## src/rtl/serial_adder.sv

```systemverilog
// Bit-serial adder: two WIDTH-bit operands added LSB first, one bit per clock,
// with valid/ready handshakes on both sides. Define SERIAL_ADDER_OVF_EN to add overflow_o.

module half_adder (
    input  logic a_i,
    input  logic b_i,
    output logic s_o,
    output logic c_o
);
    assign s_o = a_i ^ b_i;
    assign c_o = a_i & b_i;
endmodule

module serial_adder #(
    parameter int WIDTH = 8
) (
    input  logic             clk_i,
    input  logic             rst_i,
    input  logic [WIDTH-1:0] a_i,
    input  logic [WIDTH-1:0] b_i,
    input  logic             cin_i,
    input  logic             valid_i,
    output logic             ready_o,
    output logic [WIDTH-1:0] sum_o,
    output logic             cout_o,
    output logic             valid_o,
    input  logic             ready_i
`ifdef SERIAL_ADDER_OVF_EN
    ,
    output logic             overflow_o
`endif
);
    localparam int CW = $clog2(WIDTH);
    localparam logic [CW-1:0] LAST_BIT = CW'(WIDTH - 1);

    typedef enum logic [1:0] {
        IDLE = 2'd0,
        RUN  = 2'd1,
        DONE = 2'd2
    } state_t;

    state_t           state_r;
    logic [WIDTH-1:0] a_sh_r;
    logic [WIDTH-1:0] b_sh_r;
    logic [WIDTH-2:0] sum_sh_r;
    logic             carry_r;
    logic [CW-1:0]    cnt_r;

    logic             hs_s;
    logic             hc_s;
    logic             bit_sum_s;
    logic             bit_carry_s;
    logic             carry_nxt_s;
    logic [WIDTH-1:0] sum_nxt_s;

    // Full-adder slice: two half adders, OR merges their carries.
    half_adder u_ha0 (
        .a_i (a_sh_r[0]),
        .b_i (b_sh_r[0]),
        .s_o (hs_s),
        .c_o (hc_s)
    );

    half_adder u_ha1 (
        .a_i (hs_s),
        .b_i (carry_r),
        .s_o (bit_sum_s),
        .c_o (bit_carry_s)
    );

    assign carry_nxt_s = hc_s | bit_carry_s;
    // Bit 0 of the next sum image only ever feeds sum_o, so the register keeps WIDTH-1 bits.
    assign sum_nxt_s   = {bit_sum_s, sum_sh_r};

    // Control FSM, datapath shift registers and registered result outputs.
    always_ff @(posedge clk_i) begin
        if (rst_i) begin
            state_r    <= IDLE;
            ready_o    <= 1'b1;
            valid_o    <= 1'b0;
            sum_o      <= '0;
            cout_o     <= 1'b0;
            a_sh_r     <= '0;
            b_sh_r     <= '0;
            sum_sh_r   <= '0;
            carry_r    <= 1'b0;
            cnt_r      <= '0;
`ifdef SERIAL_ADDER_OVF_EN
            overflow_o <= 1'b0;
`endif
        end else begin
            case (state_r)
                IDLE: begin
                    if (valid_i) begin
                        a_sh_r  <= a_i;
                        b_sh_r  <= b_i;
                        carry_r <= cin_i;
                        cnt_r   <= '0;
                        ready_o <= 1'b0;
                        state_r <= RUN;
                    end else begin
                        ready_o <= 1'b1;
                    end
                end
                RUN: begin
                    a_sh_r   <= {1'b0, a_sh_r[WIDTH-1:1]};
                    b_sh_r   <= {1'b0, b_sh_r[WIDTH-1:1]};
                    sum_sh_r <= sum_nxt_s[WIDTH-1:1];
                    carry_r  <= carry_nxt_s;
                    cnt_r    <= cnt_r + CW'(1);
                    if (cnt_r == LAST_BIT) begin
                        sum_o      <= sum_nxt_s;
                        cout_o     <= carry_nxt_s;
                        valid_o    <= 1'b1;
                        state_r    <= DONE;
`ifdef SERIAL_ADDER_OVF_EN
                        // carry_r is the carry into the MSB during the last bit.
                        overflow_o <= carry_r ^ carry_nxt_s;
`endif
                    end else begin
                        state_r <= RUN;
                    end
                end
                DONE: begin
                    if (ready_i) begin
                        valid_o <= 1'b0;
                        ready_o <= 1'b1;
                        state_r <= IDLE;
                    end else begin
                        state_r <= DONE;
                    end
                end
                default: begin
                    state_r <= IDLE;
                    ready_o <= 1'b1;
                    valid_o <= 1'b0;
                end
            endcase
        end
    end
endmodule

```

## config.mk

```make
export PLATFORM = ihp-sg13g2
export DESIGN_NAME = serial_adder
export DESIGN_NICKNAME = d
export VERILOG_FILES = /design/src/rtl/serial_adder.sv
export SDC_FILE = /design/constraint.sdc
export NUM_CORES = 1
export LEC_CHECK = 0
export ABC_AREA = 1
export BUFFER_PORTS_ARGS = -buffer_cell sg13g2_buf_4
export CAP_MARGIN = 10
export CORE_ASPECT_RATIO = 0.6
export CORE_MARGIN = 18
export CORE_UTILIZATION = 31
export DETAILED_ROUTE_END_ITERATION = 12
export GPL_TIMING_DRIVEN = 1
export PLACE_DENSITY_LB_ADDON = 0.3
export SLEW_MARGIN = 20
export SYNTH_ARGS = -nofsm -noshare
export SYNTH_HDL_FRONTEND = slang
export SYNTH_SLANG_ARGS = --single-unit
```

## constraint.sdc

```tcl
create_clock -name clk_i -period 2.45 [get_ports clk_i]
set_input_delay 0.735 -clock clk_i [delete_from_list [all_inputs] [get_ports clk_i]]
set_output_delay 0.735 -clock clk_i [all_outputs]
set_load 0.01 [all_outputs]
```

## ihp-sg13g2_excerpts/config.mk

```make
# Excerpt of ihp-sg13g2/config.mk
# A value set with ?= is a default, which the design's own settings replace.
export DONT_USE_CELLS += \
sg13g2_lgcp_1 \
sg13g2_sighold \
sg13g2_slgcp_1 \
sg13g2_dfrbp_2
export CORE_MARGIN ?= 17.5
export PLACE_DENSITY ?= 0.65
export MIN_ROUTING_LAYER    ?= Metal2
export MAX_ROUTING_LAYER    ?= Metal5
```

## ihp-sg13g2_excerpts/tech.lef

```lef
# Excerpt of ihp-sg13g2/lef/sg13g2_tech.lef
LAYER Metal1
  TYPE ROUTING ;
  DIRECTION HORIZONTAL ;
  PITCH 0.42 ;
  WIDTH 0.16 ;
END Metal1
LAYER Metal2
  TYPE ROUTING ;
  DIRECTION VERTICAL ;
  PITCH 0.48 ;
  WIDTH 0.20 ;
END Metal2
LAYER Metal3
  TYPE ROUTING ;
  DIRECTION HORIZONTAL ;
  PITCH 0.42 ;
  WIDTH 0.20 ;
END Metal3
LAYER Metal4
  TYPE ROUTING ;
  DIRECTION VERTICAL ;
  PITCH 0.48 ;
  WIDTH 0.20 ;
END Metal4
LAYER Metal5
  TYPE ROUTING ;
  DIRECTION HORIZONTAL ;
  PITCH 0.42 ;
  WIDTH 0.20 ;
END Metal5
# Excerpt of ihp-sg13g2/lef/sg13g2_stdcell.lef
SITE CoreSite
  CLASS CORE ;
  SIZE 0.48 BY 3.78 ;
END CoreSite
```

## ihp-sg13g2_excerpts/setRC.tcl

```tcl
# Excerpt of ihp-sg13g2/setRC.tcl
# Resistance in kohm and capacitance in pF, per um of wire. Final timing uses extracted values instead.
set_layer_rc -layer Metal2 -resistance 2.53519E-03 -capacitance 1.69121E-04
set_layer_rc -layer Metal3 -resistance 1.54329E-03 -capacitance 1.82832E-04
set_layer_rc -layer Metal4 -resistance 6.31424E-04 -capacitance 1.66454E-04
set_layer_rc -layer Metal5 -resistance 6.84051E-04 -capacitance 8.57431E-05
set_wire_rc -signal -resistance 2.07259E-03 -capacitance 1.73072E-04
set_wire_rc -clock -resistance 2.48603E-03 -capacitance 1.44812E-04
```

## ihp-sg13g2_excerpts/cells.lib

```liberty
/* Excerpt of the cell library that the flow read, with its values unchanged. It holds, for a
   selection of cell families, the type with the most instances after synthesis (run 1). It also
   covers part of the worst setup path after layout (run 1). Some of that path's arcs have their
   delay table, in full. Everything else is left out. */
/* ihp-sg13g2/lib/sg13g2_stdcell_typ_1p20V_25C.lib */
library (sg13g2_stdcell_typ_1p20V_25C) {
  delay_model : table_lookup;
  capacitive_load_unit (1,pf);
  leakage_power_unit : "1pW";
  time_unit : "1ns";
  voltage_unit : "1V";
  nom_temperature : 25;
  nom_voltage : 1.2;
  operating_conditions (sg13g2_stdcell_typ_1p20V_25C) {
    process : 1;
    temperature : 25;
    voltage : 1.2;
  }
  lu_table_template (TIMING_DELAY_7x7ds1) {
    variable_1 : input_net_transition;
    variable_2 : total_output_net_capacitance;
  }
  cell (sg13g2_a21oi_1) {
    area : 9.072;
    cell_leakage_power : 114.477;
    pin (Y) {
      direction : "output";
      function : "!((A1*A2)+B1)";
      max_capacitance : 0.3;
      timing () {
        related_pin : "A2";
        timing_sense : negative_unate;
        timing_type : combinational;
        cell_rise (TIMING_DELAY_7x7ds1) {
          index_1 ("0.0186, 0.0966, 0.174, 0.3294, 0.6408, 1.263, 2.5074");
          index_2 ("0.001, 0.0234, 0.039, 0.0648, 0.108, 0.18, 0.3");
          values ( \
            "0.0549455, 0.186451, 0.276798, 0.42621, 0.675843, 1.09195, 1.7847", \
            "0.0831245, 0.219637, 0.310125, 0.459486, 0.709508, 1.12567, 1.81979", \
            "0.100136, 0.247476, 0.338835, 0.488364, 0.738427, 1.15533, 1.84734", \
            "0.12236, 0.296557, 0.393826, 0.546295, 0.796906, 1.21322, 1.90683", \
            "0.149599, 0.375366, 0.487611, 0.654506, 0.914106, 1.33362, 2.02739", \
            "0.180584, 0.486707, 0.627909, 0.826543, 1.11728, 1.56075, 2.26428", \
            "0.221985, 0.635455, 0.826465, 1.08257, 1.43728, 1.94731, 2.70578" \
          );
        }
      }
    }
    pin (A1) {
      direction : "input";
      capacitance : 0.00301392;
    }
    pin (A2) {
      direction : "input";
      capacitance : 0.00304949;
    }
    pin (B1) {
      direction : "input";
      capacitance : 0.00287829;
    }
  }
  cell (sg13g2_buf_4) {
    area : 14.5152;
    pin (X) {
      direction : "output";
      function : "A";
      max_capacitance : 1.2;
      timing () {
        related_pin : "A";
        timing_sense : positive_unate;
        timing_type : combinational;
        cell_rise (TIMING_DELAY_7x7ds1) {
          index_1 ("0.0186, 0.0966, 0.174, 0.3294, 0.6408, 1.263, 2.5074");
          index_2 ("0.001, 0.0936, 0.156, 0.2592, 0.432, 0.72, 1.2");
          values ( \
            "0.0708627, 0.146472, 0.190494, 0.262318, 0.382614, 0.582578, 0.915767", \
            "0.112562, 0.189354, 0.233147, 0.305124, 0.425221, 0.625319, 0.958699", \
            "0.142069, 0.221334, 0.264958, 0.336668, 0.456993, 0.657009, 0.989728", \
            "0.186016, 0.270647, 0.313167, 0.384914, 0.504516, 0.704125, 1.03711", \
            "0.250398, 0.343617, 0.387176, 0.458528, 0.576566, 0.774763, 1.10751", \
            "0.343592, 0.452729, 0.497676, 0.567669, 0.685707, 0.882699, 1.21466", \
            "0.476174, 0.609273, 0.659483, 0.731131, 0.84833, 1.04444, 1.3752" \
          );
        }
      }
    }
    pin (A) {
      direction : "input";
      capacitance : 0.00370215;
    }
  }
  cell (sg13g2_dfrbpq_1) {
    area : 48.9888;
    cell_leakage_power : 510.516;
    pin (Q) {
      direction : "output";
      function : "IQ";
      max_capacitance : 0.3;
    }
    pin (CLK) {
      direction : "input";
      capacitance : 0.00276968;
    }
    pin (D) {
      direction : "input";
      capacitance : 0.00141962;
    }
    pin (RESET_B) {
      direction : "input";
      capacitance : 0.00508666;
    }
    ff (IQ,IQN) {
      clear : "RESET_B'";
      clocked_on : "CLK";
      next_state : "D";
    }
  }
  cell (sg13g2_o21ai_1) {
    area : 9.072;
    cell_leakage_power : 126.64;
    pin (Y) {
      direction : "output";
      function : "!((A1+A2)*B1)";
      max_capacitance : 0.3;
    }
    pin (A1) {
      direction : "input";
      capacitance : 0.00337155;
    }
    pin (A2) {
      direction : "input";
      capacitance : 0.0033406;
    }
    pin (B1) {
      direction : "input";
      capacitance : 0.00320963;
    }
  }
}
```

### Yosys cells after proc, flatten, opt, wreduce, memory -nomap -nowiden

Cells that the tools add are included.
W data, S select, Z words.

* bits in registers: 40
* latch bits: 0
* bits in writable memories: 0
* bits in read-only memories: 0
* input port bits: 21
* output and inout port bits: 11
* word-level logic and storage cells: 48
* memories kept: 0

* $add $sub $neg: 1
* $mul: 0
* divide/modulo/power cells: 0
* $lt $le $gt $ge: 0
* equal/unequal tests: 6
* shifts and indexed selects: 0
* multiplexer cells: 18
* bitwise gates (word level): 7
* reduce and logical (&&, ||, !) cells: 6

Operators with widths (count)
* $pmux W8 S2: 2
* $mux W8: 2
* $mux W2: 3
* $ne A2 B2 Y1 const B: 3
* $pmux W1 S3: 2
* $pmux W2 S3: 1
* $pmux W3 S2: 1
* $reduce_and A2 Y1: 3
* $mux W1: 5
* $add A3 B1 Y3 const B: 1
* $eq A3 B3 Y1 const B: 1
* $mux W3: 1
* $reduce_and A3 Y1: 1
* $and A1 B1 Y1: 2
* $eq A2 B1 Y1 const B: 1
* $eq A2 B2 Y1 const B: 1
* $logic_not A2 Y1: 1
* $not A1 Y1: 2
* $pmux W1 S2: 1
* $reduce_bool A2 Y1: 1
* $xor A1 B1 Y1: 2
* $or A1 B1 Y1: 1

### Depth between registers and ports, before layout

Gate-level depths: netlist (run 1).

* word-level depth: 4
* gate-level depth with buffers: 7
* depth with buffers taken out: 7

### Modules after synthesis

Synthesis (run 1) repeated with hierarchy kept, for this count alone.

* cell total of the unflattened synthesis: 239
* area, all modules: 3607.0 sq um

By module, submodules not included
* serial_adder: times used 1, cells each 233, area an instance 3552.6 sq um, sequential area each 1959.6 sq um
* half_adder: times used 2, cells each 3, area an instance 27.2 sq um, sequential area each 0.0 sq um

### Worst setup path before layout (run 1)

OpenSTA, ideal clock, no wires.

* path type: in2reg
* start point: input port valid_i
* end point: register a_sh_r[0]
* library setup time: 0.124 ns
* arrival: 1.241 ns
* required time: 2.326 ns
* setup slack: 1.085 ns
* stages on the path: 5
* path buffers: 1
* path through: inv_1 > a21oi_1 > buf_1 > o21ai_1 > a21oi_1

* cells in the longest elaborated chain, start to end: 2

Ends and longest elaborated chain
* start, declared: line 22 `input logic valid_i,`
* $ne A2 B2 Y1 (no line)
* $reduce_and A2 Y1 (no line)
* end signal, assigned: line 95 `a_sh_r <= a_i;`
* end signal, assigned: line 106 `a_sh_r <= {1'b0, a_sh_r[WIDTH-1:1]};`
* end, declared: line 43 `logic [WIDTH-1:0] a_sh_r;`

Every way passes these cells.
A chain may end at the register's enable or synchronous reset.

### Worst setup path after layout (run 1)

* start point: input port valid_i
* end point: register b_sh_r[5]

* cells in the longest elaborated chain, start to end: 2

Ends and longest elaborated chain
* $ne A2 B2 Y1 (no line)
* $reduce_and A2 Y1 (no line)
* end signal, assigned: line 96 `b_sh_r <= b_i;`
* end signal, assigned: line 107 `b_sh_r <= {1'b0, b_sh_r[WIDTH-1:1]};`
* end, declared: line 44 `logic [WIDTH-1:0] b_sh_r;`

Every way passes these cells.

### Use of the excerpt's cells after synthesis (run 1)

Instances and area
* a21oi_1: count 48, area 435.5 sq um
* dfrbpq_1: count 40, area 1959.6 sq um
* o21ai_1: count 35, area 317.5 sq um
* types not in the excerpt (15): count 87, area 654.9 sq um
* total: count 210, area 3367.5 sq um

### Cell delays on the worst setup path of the routed design (run 1)

With extracted wires. A load is pins plus wire; the timer also models wire resistance, so a delay can differ from the table's value at that load.

* path type: in2reg
* arrival at the input port: 0.7350 ns

Arc by arc
* buf_4: timing arc A to X, edges rise to rise, wire delay to the input 0.0001 ns, input transition 0.0002 ns, load 0.0084 pF, cell delay 0.0670 ns, arrival at the output 0.8021 ns
* inv_1: timing arc A to Y, edges rise to fall, wire delay to the input 0.0001 ns, input transition 0.0252 ns, load 0.0078 pF, cell delay 0.0380 ns, arrival at the output 0.8402 ns
* a21oi_1: timing arc A2 to Y, edges fall to rise, wire delay to the input 0.0001 ns, input transition 0.0304 ns, load 0.0289 pF, cell delay 0.2231 ns, arrival at the output 1.0634 ns
* buf_1: timing arc A to X, edges rise to rise, wire delay to the input 0.0005 ns, input transition 0.2583 ns, load 0.0293 pF, cell delay 0.2042 ns, arrival at the output 1.2682 ns
* buf_1: timing arc A to X, edges rise to rise, wire delay to the input 0.0004 ns, input transition 0.1263 ns, load 0.0337 pF, cell delay 0.1861 ns, arrival at the output 1.4547 ns
* o21ai_1: timing arc A2 to Y, edges rise to fall, wire delay to the input 0.0004 ns, input transition 0.1434 ns, load 0.0044 pF, cell delay 0.0879 ns, arrival at the output 1.5430 ns
* a21oi_1: timing arc B1 to Y, edges fall to rise, wire delay to the input 0.0000 ns, input transition 0.0514 ns, load 0.0036 pF, cell delay 0.0716 ns, arrival at the output 1.6147 ns

* arrival: 1.6147 ns
* required time: 2.5476 ns
* setup slack: 0.9329 ns

==> flow_summary_export.csv, run 1 <==
group,metric,value,unit
worst_setup_path,worstSetupStartpointType,"input pin",
clocking,cts_hold_buffers,0,
worst_setup_path,crit_fanout,8,
power,power.leakage,413.8,nW
global_route,antenna_found_initial,0,
floorplan,core-area,0.01063,mm2
detailed_routing,wl_metal3,2860,um
timing,rsz0062_at_grt,"false",
timing,finalSetupTns,0,ns
power,p_seq_frac,0.714,
finish,nNetsFinal,317,
worst_setup_path,timing.rr.start,"state_r[0]",
worst_setup_path,worstRegToRegCells,7,
detailed_routing,first_pass_iters,4,
clocking,cts_sinks,40,
floorplan,start_util,0.3168,
clocking,clockBufferDepth,2,
placed_design,routabilityCongestion,0.4712,
floorplan,rows,21,
finish,area_delta_synth_final,26.67,%
clocking,htree_num_levels,3,
worst_setup_path,ff2ff_setup_slack,1.16,ns
power,power_density,307.4,mW/mm2
power,combPwrFrac,0.076,
clocking,cts_buffers,9,
timing,relSlewSlack,0.8945,
detailed_routing,via_per_inst,5.095,
hold_path,hp-class,"reg -> reg",
worst_setup_path,timing.rr.end,"sum_sh_r[3]",
finish,antennaDiodeCount,0,
global_route,grt_usage,0.04019,
floorplan,dieHeight,116.7,um
clocking,post-cts-setup-buffer-count,0,
power,p_int,0.001101,W
placed_design,dp.final_hpwl,4358,um
floorplan,tap_cells,0,
power,p_sw_frac,0.1602,
detailed_routing,ant_nets,0,
detailed_routing,num_vias,1498,
detailed_routing,drt_iter0_markers,42,
worst_setup_path,cp_num_cells,7,
timing,drv_fanout,0,
finish,layout-drive-gt1-share,0.1463,
synthesis,seq_area_frac_synth,0.5819,
floorplan,die-area,0.01991,mm2
worst_setup_path,critPathCapture,"b_sh_r[5]",
synthesis,synthDistinctLibCells,18,
synthesis,syn_inst,210,
floorplan,die_x,170.6,um
placed_design,place_inst,285,
worst_setup_path,cpPeakStageDelay,0.22,ns
clocking,clk_latency,0.22,ns
clocking,ctsResizeCount,0,
synthesis,netlist_area,0.003368,mm2
timing,finalMaxSlewViolations,0,
power,p_clk_frac,0.210,
detailed_routing,remaining_drc_errors,0,
finish,mostFrequentLayoutCell,"a21oi_1",
worst_setup_path,critical_path_required,2.55,ns
finish,layoutNonFillerInstCount,294,
worst_setup_path,setup.worst_path.end_class,"flop",
finish,layout_common_cells,"a21oi_1, dfrbpq_1, tiehi, buf_4, o21ai_1",
power,peakVddDrop,4015,uV
clocking,path_clk_slew,0.04,ns
worst_setup_path,crit_type,"in -> reg",
timing,setup_viol,0,
global_route,first_global_vias,1671,
power,p_sw,0.0002101,W
detailed_routing,postRouteWirelength,5478,um
hold_path,min_path_cells,2,
global_route,grt_max_degree,9,
detailed_routing,wl_metal2,2604,um
worst_setup_path,crit_path_start,"valid_i",
worst_setup_path,path_buf_inv,4,
clocking,cts-root-buf,"buf_4",
synthesis,avgSynthCellArea,16.04,um2
global_route,grt_pass1_wl,9108,um
worst_setup_path,critical-path-top-delay-family,"buffers and inverters",
global_route,grt_overflow_total,0,
timing,hold_viol,0,
worst_setup_path,cp_slowest_cell,"a21oi_1",
synthesis,ys_seq_elements,40,
clocking,tritoncts,"built",
detailed_routing,wl_per_cell,18.63,um
timing,fin_crit_sh,0.6192,
floorplan,io_pins,32,
timing,period_needed,1.517,ns
placed_design,port_buffers,31,
synthesis,yosysWarnings,1,
job,cap_violations,0,
run_status,status,"finished, final reports clean",
timing,clock.fmax,659.2,MHz
worst_setup_path,path_cells,"buf_4 > inv_1 > a21oi_1 > buf_1 > buf_1 > o21ai_1 > a21oi_1",
timing,max_slew.worst_pin.slew,0.2644,ns
timing,fin_worst_skew,0.004384,ns
detailed_routing,dr_wl_metal4,13,um
worst_setup_path,worstPathArrival,1.61,ns
-- cells by family (layout without fill, tap and decap cells) --
group | Yosys count | count (layout) | synth area share
flops | 40 | 40 | 0.5819
simple gates | 45 | 45 | 0.1126
other cells | 1 | 40 | 0.002155
xor+xnor | 1 | 1 | 0.004310
buf+inv | 38 | 83 | 0.06897
compound gates | 85 | 85 | 0.2300
-- area by class of cell --
class	instances	area [um2]
Fill cell	686	6365
Inverter	26	143.3
Tie cell	40	290.3
Timing Repair Buffer	48	573.4
Multi-Input combinational cell	131	1168
Sequential cell	40	1960
Clock buffer	9	130.6
-- registers in the layout (all words and copies together), names as in the netlist --
register and count:
b_sh_r 8, sum_o 8, ready_o 1, valid_o 1
sum_sh_r 7, a_sh_r 8, carry_r 1, cout_o 1
state_r 2, cnt_r 3
-- cells in the mapped netlist --
master / instances / share of area
a21oi_1: 48 / 0.13
a22oi_1: 2 / 0.0064
buf_1: 11 / 0.024
buf_2: 1 / 0.0027
dfrbpq_1: 40 / 0.58
inv_1: 25 / 0.040
inv_2: 1 / 0.0022
nand2_1: 8 / 0.017
nand2_2: 1 / 0.0032
nand2b_1: 1 / 0.0027
nand3_1: 2 / 0.0054
nor2_1: 10 / 0.022
nor2_2: 1 / 0.0032
nor2b_1: 17 / 0.046
nor3_1: 5 / 0.013
o21ai_1: 35 / 0.094
tiehi: 1 / 0.0022
xnor2_1: 1 / 0.0043
-- per-stage QoR --
step / setup slack [ns] / power (W) / hold slack [ns] / instance area, um2 / util
6_report: 0.9329 / 0.001311 / 0.2905 / 4266 / 0.4013
5_1_grt: 0.8406 / 0.001361 / 0.3114 / 4266 / 0.4013
4_1_cts: 0.9275 / 0.001322 / 0.2943 / 4266 / 0.4013
3_5_place_dp: 0.6886 / 0.001047 / 0.2825 / 4135 / 0.3890
3_3_place_gp: 0.7470 / 0.001045 / 0.2774 / 4135 / 0.3890
2_1_floorplan: 1.085 / 0.001008 / 0.2623 / 3651 / -
-- worst reg2reg max path, delay by kind of cell (launching register included) --
kind                   cells  stage delay (ns)
AOI/OAI and AO/OA          2             0.17
DFF                        1             0.20
and+or+nand+nor            1             0.15
buffers and inverters      4             0.66
-- power by group through the flow --
stage	logic (W)	clock network [W]	registers, W
after floorplan	0.0000648	0	0.000943
after global placement	0.0000987	0	0.000946
after detailed placement	0.000100	0	0.000947
after CTS	0.000101	0.000285	0.000936
after global routing	0.000116	0.000307	0.000938
final	0.000100	0.000275	0.000936
-- metal layers --
layer	up-vias	share of wire	track usage
Metal1	856	-	-
Metal2	636	0.48	0.08243
Metal3	6	0.52	0.07820
Metal4	0	0.0024	0
Metal5	-	0	0
-- worst min-delay path by stage --
stage	start	to	slack, ns
detailed placement	cnt_r[1]	cnt_r[1]	0.28
finish	cnt_r[1]	cnt_r[1]	0.29
global route	cnt_r[2]	cnt_r[2]	0.31
CTS	cnt_r[1]	cnt_r[1]	0.29
floorplan	cnt_r[2]	cnt_r[2]	0.26
global placement	cnt_r[2]	cnt_r[2]	0.28
Note: power is estimated with default switching activity, not from simulation.
==> run 2, diff against run 1 <==
- clock period: 2.45 -> 1.3 ns (I/O delays scaled with it)
==> run 2 against run 1 <==
Compared with the run above:
- clock skew rose by 0.0016 ns
- global-route usage rose by 0.13 points
- sequential power rose by 88%
- power rose by 89%
- utilization rose by 0.58 points
- wire length rose by 1.1%
- hold slack improved by 0.00091 ns
- via count rose by 0.27%
- register-to-register slack got worse by 0.88 ns
- first-iteration DRC count rose by 14%
- setup slack got worse by 0.65 ns
- largest cell class unchanged
==> flow_summary_export.csv, run 2 (same netlist as run 1, synthesis figures left out) <==
group,metric,value,unit
placed_design,port_buffers,31,
clocking,path_clk_slew,0.04,ns
clocking,cts_sinks,40,
worst_setup_path,critical_path_required,1.41,ns
power,p_int,0.002085,W
power,p_total,0.002480,W
detailed_routing,num_vias,1502,
timing,fin_crit_sh,0.7835,
finish,antennaDiodeCount,0,
global_route,grt-busiest-layer,"Metal2",
finish,nNetsFinal,320,
worst_setup_path,worstRegToRegCells,7,
global_route,grt_pass1_wl,9201,um
placed_design,routabilityCongestion,0.4702,
hold_path,hold_end,"sum_o[1]",
floorplan,rows,21,
global_route,grt_max_degree,9,
timing,finalSetupTns,0,ns
timing,relSlewSlack,0.9063,
finish,area_delta_synth_final,28.50,%
worst_setup_path,path_cells,"inv_2 > nor2_2 > buf_2 > buf_1 > nor2b_1 > a21oi_1 > a21oi_1",
clocking,cts_buffers,9,
timing,fin_worst_skew,0.006015,ns
global_route,grtUsagemetal3,0.07838,
power,p_clk_frac,0.208,
detailed_routing,remaining_drc_errors,0,
global_route,grt_overflow_total,0,
timing,max_slew.worst_pin.slew,0.2349,ns
worst_setup_path,cp_common_cell,"a21oi_1",
worst_setup_path,timing.rr.start,"state_r[0]",
floorplan,die-area,0.01991,mm2
floorplan,tap_cells,0,
timing,clock.fmax,981.8,MHz
clocking,tritoncts,"built",
finish,largestRegisters,"a_sh_r (8), b_sh_r (8), sum_o (8)",
placed_design,place_inst,288,
hold_path,hp-class,"reg -> reg",
clocking,cts_hold_buffers,0,
detailed_routing,via_per_inst,5.057,
detailed_routing,postRouteWirelength,5539,um
timing,finalMaxSlewViolations,0,
floorplan,io_pins,32,
floorplan,dieHeight,116.7,um
finish,layout_common_cells,"a21oi_1, dfrbpq_1, tiehi, buf_4, o21ai_1",
detailed_routing,ant_nets,0,
clocking,ctsResizeCount,0,
global_route,antenna_found_initial,0,
run_status,status,"finished, final reports clean",
worst_setup_path,timing.rr.end,"a_sh_r[1]",
clocking,post-cts-setup-buffer-count,0,
power,p_sw_frac,0.1593,
global_route,gr-usage-metal4,0,
job,cap_violations,0,
clocking,clockBufferDepth,2,
finish,layoutNonFillerInstCount,297,
clocking,clk_latency,0.23,ns
worst_setup_path,cp_slowest_cell,"dfrbpq_1",
timing,rsz0062_at_grt,"false",
hold_path,min_from,"sum_o[1]",
power,p_seq_frac,0.711,
timing,period_needed,1.018,ns
finish,fillerInstances,692,
finish,layout-drive-gt1-share,0.1650,
power,power.leakage,408.8,nW
worst_setup_path,crit_type,"reg -> reg",
timing,hold_viol,0,
power,peakVddDrop,4064,uV
floorplan,die_x,170.6,um
detailed_routing,first_pass_iters,4,
worst_setup_path,setup.worst_path.end_class,"flop",
floorplan,start_util,0.3168,
finish,mostFrequentLayoutCell,"a21oi_1",
detailed_routing,wl_per_cell,18.65,um
worst_setup_path,worstPathArrival,1.13,ns
worst_setup_path,worstSetupStartpointType,"flop",
placed_design,dp.final_hpwl,4403,um
detailed_routing,drt_iter0_markers,48,
global_route,first_global_vias,1649,
clocking,htree_num_levels,3,
worst_setup_path,cpPeakStageDelay,0.20,ns
hold_path,min_path_cells,2,
timing,drv_fanout,0,
worst_setup_path,crit_fanout,7,
worst_setup_path,ff2ff_setup_slack,0.28,ns
power,combPwrFrac,0.081,
global_route,grt_usage,0.04153,
floorplan,core-area,0.01063,mm2
clocking,cts-root-buf,"buf_4",
power,p_sw,0.0003951,W
power,power_density,573.1,mW/mm2
timing,setup_viol,0,
global_route,metal2_usage,0.08833,
[run 2: power by group through the flow]
stage	combinational, W	clock (W)	sequential, W
after global routing	0.000232	0.000578	0.00177
after floorplan	0.000122	0	0.00178
after global placement	0.000198	0	0.00178
final	0.000201	0.000515	0.00176
after CTS	0.000202	0.000535	0.00176
after detailed placement	0.000201	0	0.00178
[run 2: critical path, delay by kind of cell, from the launching register on]
kind	cells	cell delay, ns
flops	1	0.20
compound gates	2	0.17
simple gates	2	0.15
buf+inv	3	0.37
[run 2: metrics by stage]
| stage | util | setup WS (ns) | hold slack [ns] | instance area, um2 |
|---|---|---|---|---|
| after global routing | 0.4071 | 0.1535 | 0.2967 | 4327 |
| after detailed placement | 0.3948 | 0.07353 | 0.2829 | 4197 |
| after global placement | 0.3948 | 0.1014 | 0.2779 | 4197 |
| after CTS | 0.4071 | 0.2682 | 0.2954 | 4327 |
| final | 0.4071 | 0.2815 | 0.2914 | 4327 |
| after floorplan | - | 0.2800 | 0.2623 | 3651 |
[run 2: how the worst max path moves through the flow]
stage | depth (start not counted) | endpoint | slack (ns) | from
after detailed placement | 7 | b_sh_r[3] | 0.07 | valid_i
after CTS | 7 | b_sh_r[6] | 0.27 | state_r[0]
final | 7 | a_sh_r[1] | 0.28 | state_r[0]
after global placement | 7 | b_sh_r[1] | 0.10 | valid_i
after floorplan | 5 | a_sh_r[0] | 0.28 | valid_i
after global routing | 7 | b_sh_r[6] | 0.15 | state_r[0]
[run 2: area by class of cell]
class                           instances  area [um2]  area share
Tie cell                               40       290.3     0.06709
Clock buffer                            9       130.6     0.03019
Timing Repair Buffer                   51       635.0      0.1468
Inverter                               26       143.3     0.03312
Multi-Input combinational cell        131        1168      0.2700
Sequential cell                        40        1960      0.4528
[run 2: layer usage]
| metal | vias up | wire length [um] |
|---|---|---|
| Metal5 | - | 0 |
| Metal4 | 0 | 13 |
| Metal3 | 8 | 2833 |
| Metal2 | 630 | 2692 |
| Metal1 | 864 | - |
